[config.mk]
export PLATFORM = asap7
export DESIGN_NAME = regfile_sb
export DESIGN_NICKNAME = d
export VERILOG_FILES = /design/src/rtl/rf_pkg.sv /design/src/rtl/rf_scoreboard.sv /design/src/rtl/regfile_sb.sv
export SDC_FILE = /design/constraint.sdc
export NUM_CORES = 2
export LEC_CHECK = 0
export ABC_AREA = 1
export BUFFER_PORTS_ARGS = -buffer_cell BUFx2_ASAP7_75t_R
export CORE_MARGIN = 1.5
export CORE_UTILIZATION = 58
export CORNER = WC
export CTS_BUF_LIST = BUFx4_ASAP7_75t_R BUFx8_ASAP7_75t_R
export CTS_CLUSTER_SIZE = 10
export DETAILED_ROUTE_END_ITERATION = 8
export PLACE_DENSITY = 0.73
export SKIP_CTS_REPAIR_TIMING = 1
export SLEW_MARGIN = 40
export SYNTH_ARGS = -nofsm -noshare
export SYNTH_HDL_FRONTEND = slang
export SYNTH_SLANG_ARGS = --single-unit
[constraint.sdc]
# times in ps, capacitances in fF
create_clock -name clock -period 430 [get_ports clock]
set_input_delay 21.5 -clock clock [delete_from_list [all_inputs] [get_ports clock]]
set_output_delay 21.5 -clock clock [all_outputs]
set_load 5 [all_outputs]
[src/rtl/rf_pkg.sv]
// ============================================================================
// Module      : rf_pkg
// Description : Shared constants and types for the scoreboarded register file
// Revision    : 1.0 - initial release
// ============================================================================
`default_nettype none

`ifndef MEM_DEPTH
`define MEM_DEPTH 32'h0001_0000
`endif

package rf_pkg;

    // Architectural register indices with fixed roles
    localparam int REG_ZERO = 0;
    localparam int REG_SP   = 2;

    // Default geometry
    localparam int RF_XLEN_DEFAULT  = 32;
    localparam int RF_NREGS_DEFAULT = 32;
    localparam int RF_AW_DEFAULT    = $clog2(RF_NREGS_DEFAULT);

    // Stack pointer sits just above the top of the data memory
    localparam logic [31:0] SP_INIT_DEFAULT = 32'h0100_0000 + `MEM_DEPTH;

    // Register index for the default geometry
    typedef logic [RF_AW_DEFAULT-1:0] reg_idx_t;

endpackage

`default_nettype wire

[src/rtl/rf_scoreboard.sv]
// ============================================================================
// Module      : rf_scoreboard
// Description : Per-register busy bits for issue-stage hazard detection
// Revision    : 1.0 - initial release
// ============================================================================
`default_nettype none

module rf_scoreboard
    import rf_pkg::*;
#(
    parameter int   NREGS    = RF_NREGS_DEFAULT,
    parameter bit   ZERO_REG = 1'b1,
    localparam int  AW       = $clog2(NREGS)
) (
    input  logic          clock,
    input  logic          reset,
    input  logic          write_enable,
    input  logic [AW-1:0] addr_rd,
    input  logic          alloc_valid,
    input  logic [AW-1:0] alloc_rd,
    input  logic [AW-1:0] addr_rs1,
    input  logic [AW-1:0] addr_rs2,
    output logic          busy_rs1,
    output logic          busy_rs2
);

    logic [NREGS-1:0] r_busy;
    logic [NREGS-1:0] w_busy_next;

    // Next busy vector: writeback clears, allocation sets afterwards so a new
    // producer on the same register supersedes the retiring one
    always_comb begin
        w_busy_next = r_busy;
        if (write_enable) begin
            w_busy_next[addr_rd] = 1'b0;
        end
        if (alloc_valid) begin
            w_busy_next[alloc_rd] = 1'b1;
        end
        if (ZERO_REG) begin
            w_busy_next[REG_ZERO] = 1'b0;
        end
    end

    // Busy vector register, cleared on reset
    always_ff @(posedge clock) begin
        if (reset) begin
            r_busy <= '0;
        end else begin
            r_busy <= w_busy_next;
        end
    end

    // A writeback landing this cycle already resolves the hazard, matching
    // the forwarding path in the read muxes
    assign busy_rs1 = r_busy[addr_rs1] & ~(write_enable & (addr_rd == addr_rs1));
    assign busy_rs2 = r_busy[addr_rs2] & ~(write_enable & (addr_rd == addr_rs2));

endmodule

`default_nettype wire

[src/rtl/regfile_sb.sv]
// ============================================================================
// Module      : regfile_sb
// Description : 2R/1W register file with x0, bypass, stall hold and scoreboard
// Revision    : 1.0 - initial release
// ============================================================================
`default_nettype none

module regfile_sb
    import rf_pkg::*;
#(
    parameter int              XLEN     = RF_XLEN_DEFAULT,
    parameter int              NREGS    = RF_NREGS_DEFAULT,
    parameter logic [XLEN-1:0] SP_INIT  = XLEN'(SP_INIT_DEFAULT),
    parameter bit              BYPASS   = 1'b1,
    parameter bit              ZERO_REG = 1'b1,
    localparam int             AW       = $clog2(NREGS)
) (
    input  logic            clock,
    input  logic            reset,
    input  logic            read_enable,
    input  logic [AW-1:0]   addr_rs1,
    input  logic [AW-1:0]   addr_rs2,
    output logic [XLEN-1:0] R_data_rs1,
    output logic [XLEN-1:0] R_data_rs2,
    input  logic            write_enable,
    input  logic [AW-1:0]   addr_rd,
    input  logic [XLEN-1:0] data_rd,
    input  logic            alloc_valid,
    input  logic [AW-1:0]   alloc_rd,
    output logic            busy_rs1,
    output logic            busy_rs2
);

    // Flop array so the whole file can be reset to architectural values
    logic [XLEN-1:0] r_regs [NREGS];

    logic            w_wr_commit;
    logic [XLEN-1:0] w_rd1;
    logic [XLEN-1:0] w_rd2;

    assign w_wr_commit = write_enable & ~(ZERO_REG && (addr_rd == AW'(REG_ZERO)));

    // Read muxes: zero register first, then optional same-cycle forwarding
    always_comb begin
        w_rd1 = r_regs[addr_rs1];
        w_rd2 = r_regs[addr_rs2];
        if (BYPASS && write_enable && (addr_rd == addr_rs1)) begin
            w_rd1 = data_rd;
        end
        if (BYPASS && write_enable && (addr_rd == addr_rs2)) begin
            w_rd2 = data_rd;
        end
        if (ZERO_REG && (addr_rs1 == AW'(REG_ZERO))) begin
            w_rd1 = '0;
        end
        if (ZERO_REG && (addr_rs2 == AW'(REG_ZERO))) begin
            w_rd2 = '0;
        end
    end

    // Register storage with architectural reset values
    always_ff @(posedge clock) begin
        if (reset) begin
            for (int i = 0; i < NREGS; i++) begin
                r_regs[i] <= (i == REG_SP) ? SP_INIT : '0;
            end
        end else if (w_wr_commit) begin
            r_regs[addr_rd] <= data_rd;
        end
    end

    // Registered read data, held while the pipeline is stalled
    always_ff @(posedge clock) begin
        if (reset) begin
            R_data_rs1 <= '0;
            R_data_rs2 <= '0;
        end else if (read_enable) begin
            R_data_rs1 <= w_rd1;
            R_data_rs2 <= w_rd2;
        end
    end

    rf_scoreboard #(
        .NREGS    (NREGS),
        .ZERO_REG (ZERO_REG)
    ) u_scoreboard (
        .clock        (clock),
        .reset        (reset),
        .write_enable (write_enable),
        .addr_rd      (addr_rd),
        .alloc_valid  (alloc_valid),
        .alloc_rd     (alloc_rd),
        .addr_rs1     (addr_rs1),
        .addr_rs2     (addr_rs2),
        .busy_rs1     (busy_rs1),
        .busy_rs2     (busy_rs2)
    );

endmodule

`default_nettype wire

==> out/metrics.cfg <==
[worst_setup_path]
rr_worst_depth = 9
cp-end-kind = output pin
crit_type = reg2out
startpoint_type = register
worstPathCellList = INVx1 -> OA21x2 -> OAI21x1 -> AO21x1 -> AOI21x1 -> OAI21x1 -> AOI21x1 -> BUFx3
required_ps = 409
cpPeakStageDelay_ps = 83
reg2reg_slack_ps = 59
cpMaxStageDelayCell = DFFHQNx1
cp.arrival_ps = 501
crit_path_max_fanout = 2

[sta]
finalCriticalPeriod_ps = 522.0
worst_slew_pin_slew_ps = 219.3
setup_viol = 2
max_freq_mhz = 1916
slew_headroom = 0.3147
period_share = 1.214
finalMaxSlewViolations = 0
hold_viol_final = 0
finalWorstSetupSlack_ps = -92.02
rsz0062_at_grt = true
fin_skew_ps = 11.17

[synthesis]
yosys.cell_types.count = 33
synthCells = 8666
yosysWarnings = 1
postSynthAreaPerCell_um2 = 0.1167
syn_area_um2 = 1011
syn_nets = 8723
synth.ff_latch_count = 1087
yosysSeqAreaShare = 0.3134

[final_layout]
nets = 8381
antenna_cells = 0
drive_gt1_frac = 0.2166
final_util = 0.6019
fill_cells = 8845
synthToLayoutAreaGrowth_pct = 3.292
multiInputGateArea_um2 = 536.1
regArea_um2 = 317.0

[die]
io_pins = 123
dieArea_um2 = 2003
coreArea_um2 = 1736
start_util = 0.5828
rows = 154
die_x_um = 44.76
die_h_um = 44.76

[run]
cap_viol_max_count = 0

[pwr]
power_per_cell_area_nw_per_um2 = 5223
pwr-share-comb = 0.178
p_sw_mw = 1.543
p_int_mw = 3.902
power_frac_clock = 0.379
worst_ir_drop_vdd_uv = 2691
power_frac_seq = 0.443
power_switching_share = 0.2827
p_leak_nw = 12400

[routing]
drtAntennaViolNets = 0
vias = 82120
first_pass_iters = 7
wl_per_cell_um = 3.679
postRouteWirelength_um = 32390
vias_per_cell = 9.329
drt_iter0_drc = 1689
drc_errors = 0

[clock_tree]
cts.sinks = 1087
clkTransAtPathRegs_ps = 22
clk_path_buf_depth = 3
clock_latency_ps = 162
htreeDepth = 4
numCtsBuffers = 139
cts-root-buf = BUFx8
tritoncts = built

[global_route]
grt_max_degree = 92
grt.overflow.total = 0
grt_pass1_vias = 68970
grt_usage = 0.1842
grt_pass1_wl_um = 44550

[placed_design]
dp_hpwl_um = 21450
globalplace.congestion = 0.6419
port_buffers = 122
pre_cts_ws_ps = -16.23

[status]
failed_checks = setup timing
status = finished, violations left

[hold_path]
min_path_cells = 6
hold_path.class = in2reg

-- placed cells by master, fill, tap and decap left out, types with 70 or more instances in the layout --
| cell | instances |
|---|---|
| INVx1 | 1118 |
| DFFHQNx1 | 1087 |
| NAND2x1 | 804 |
| AOI21x1 | 727 |
| OAI21x1 | 658 |
| AO32x1 | 609 |
| AO21x1 | 581 |
| NOR2x1 | 574 |
| BUFx2 | 536 |
| OA21x2 | 267 |
| BUFx6f | 236 |
| AO22x2 | 230 |
| BUFx8 | 169 |
| AO22x1 | 152 |
| BUFx3 | 112 |
| AOI211x1 | 82 |
| AND2x2 | 74 |
| NOR3x1 | 70 |
-- Yosys cell counts, drive strengths merged --
cell type	instances	area [um^2]
INV	1144	50.18
NAND2	805	70.48
OAI21	658	76.75
AND2	78	7.057
OAI22	55	8.019
AOI22	2	0.2916
AOI211	82	14.35
BUF	1442	108.2
AND3	54	4.739
NOR3	70	11.23
XNOR2	10	1.604
OA211	12	1.400
AO21	582	50.91
OA21	267	27.25
NOR2	578	50.80
AND4	1	0.1021
DFFHQN	1087	317.0
AO22	382	53.48
AO32	609	71.03
AOI21	727	84.80
OR3	21	1.837
-- cells by family (layout without fill, tap and decap cells) --
| family | count (synthesis) | count (layout) | synth area share |
|---|---|---|---|
| AOI/OAI and AO/OA | 3376 | 3376 | 0.3839 |
| and+or+nand+nor | 1607 | 1607 | 0.1446 |
| xor gates and xnor gates | 10 | 10 | 0.001586 |
| buffers and inverters | 2586 | 2337 | 0.1566 |
| DFF | 1087 | 1087 | 0.3134 |
-- cell type report --
| class | instances | area share |
|---|---|---|
| sequential | 1087 | 0.3034 |
| tap | 386 | 0.01077 |
| timing repair buffer | 959 | 0.09018 |
| clock buffer | 213 | 0.03211 |
| inverter | 1144 | 0.04863 |
| multi-input combinational | 4993 | 0.5132 |
| clock inverter | 21 | 0.001744 |
-- per-stage QoR --
stage               hold slack, ps  total power, mW  cells  setup TNS [ps]  cell area (um^2)
finish                       8.446            5.457   8803          -175.4              1045
global route                0.8625            5.536   8803          -233.9              1045
CTS                         -128.6            5.380   8621          -215.6              1030
detailed placement           53.48            3.414   8387          -259.1             994.4
global placement             53.46            3.405   8377          -98.76             992.3
floorplan                    35.80            3.189   8666               0              1011
-- power groups by stage --
stage | logic [mW] | registers (mW) | clock network [mW]
after floorplan | 0.696 | 2.49 | 0
after global routing | 0.991 | 2.42 | 2.13
after global placement | 0.911 | 2.49 | 0
after detailed placement | 0.920 | 2.49 | 0
after CTS | 0.921 | 2.42 | 2.04
final | 0.974 | 2.42 | 2.07
-- flip-flops by register name, indices dropped and copies added (netlist names) --
signal / count
R_data_rs1: 32
R_data_rs2: 32
r_regs: 992
u_scoreboard.r_busy: 31
-- final timing paths --
| check | endpoint | startpoint |
|---|---|---|
| max | busy_rs2 | u_scoreboard.r_busy[7] |
| min | u_scoreboard.r_busy[28] | alloc_rd[0] |
| max reg2reg | R_data_rs2[22] | r_regs[2][22] |
| min reg2reg | r_regs[2][16] | r_regs[2][16] |
-- layer usage --
layer  up-vias  wire length [um]  GRT usage
M5          75              1184    0.04375
M7           -                19   0.001020
M2       43938              8933     0.4016
M3        8925             15130     0.3663
M1       28093                 -          -
M4        1085              7030    0.08878
M6           4                95          0
-- critical path, delay by kind of cell, from the launching register on --
family | cells | cell delay, ps
flip-flops | 1 | 83
buffers and inverters | 2 | 75
AO/OA/AOI/OAI | 6 | 180
(Power assumes the default switching activity.)
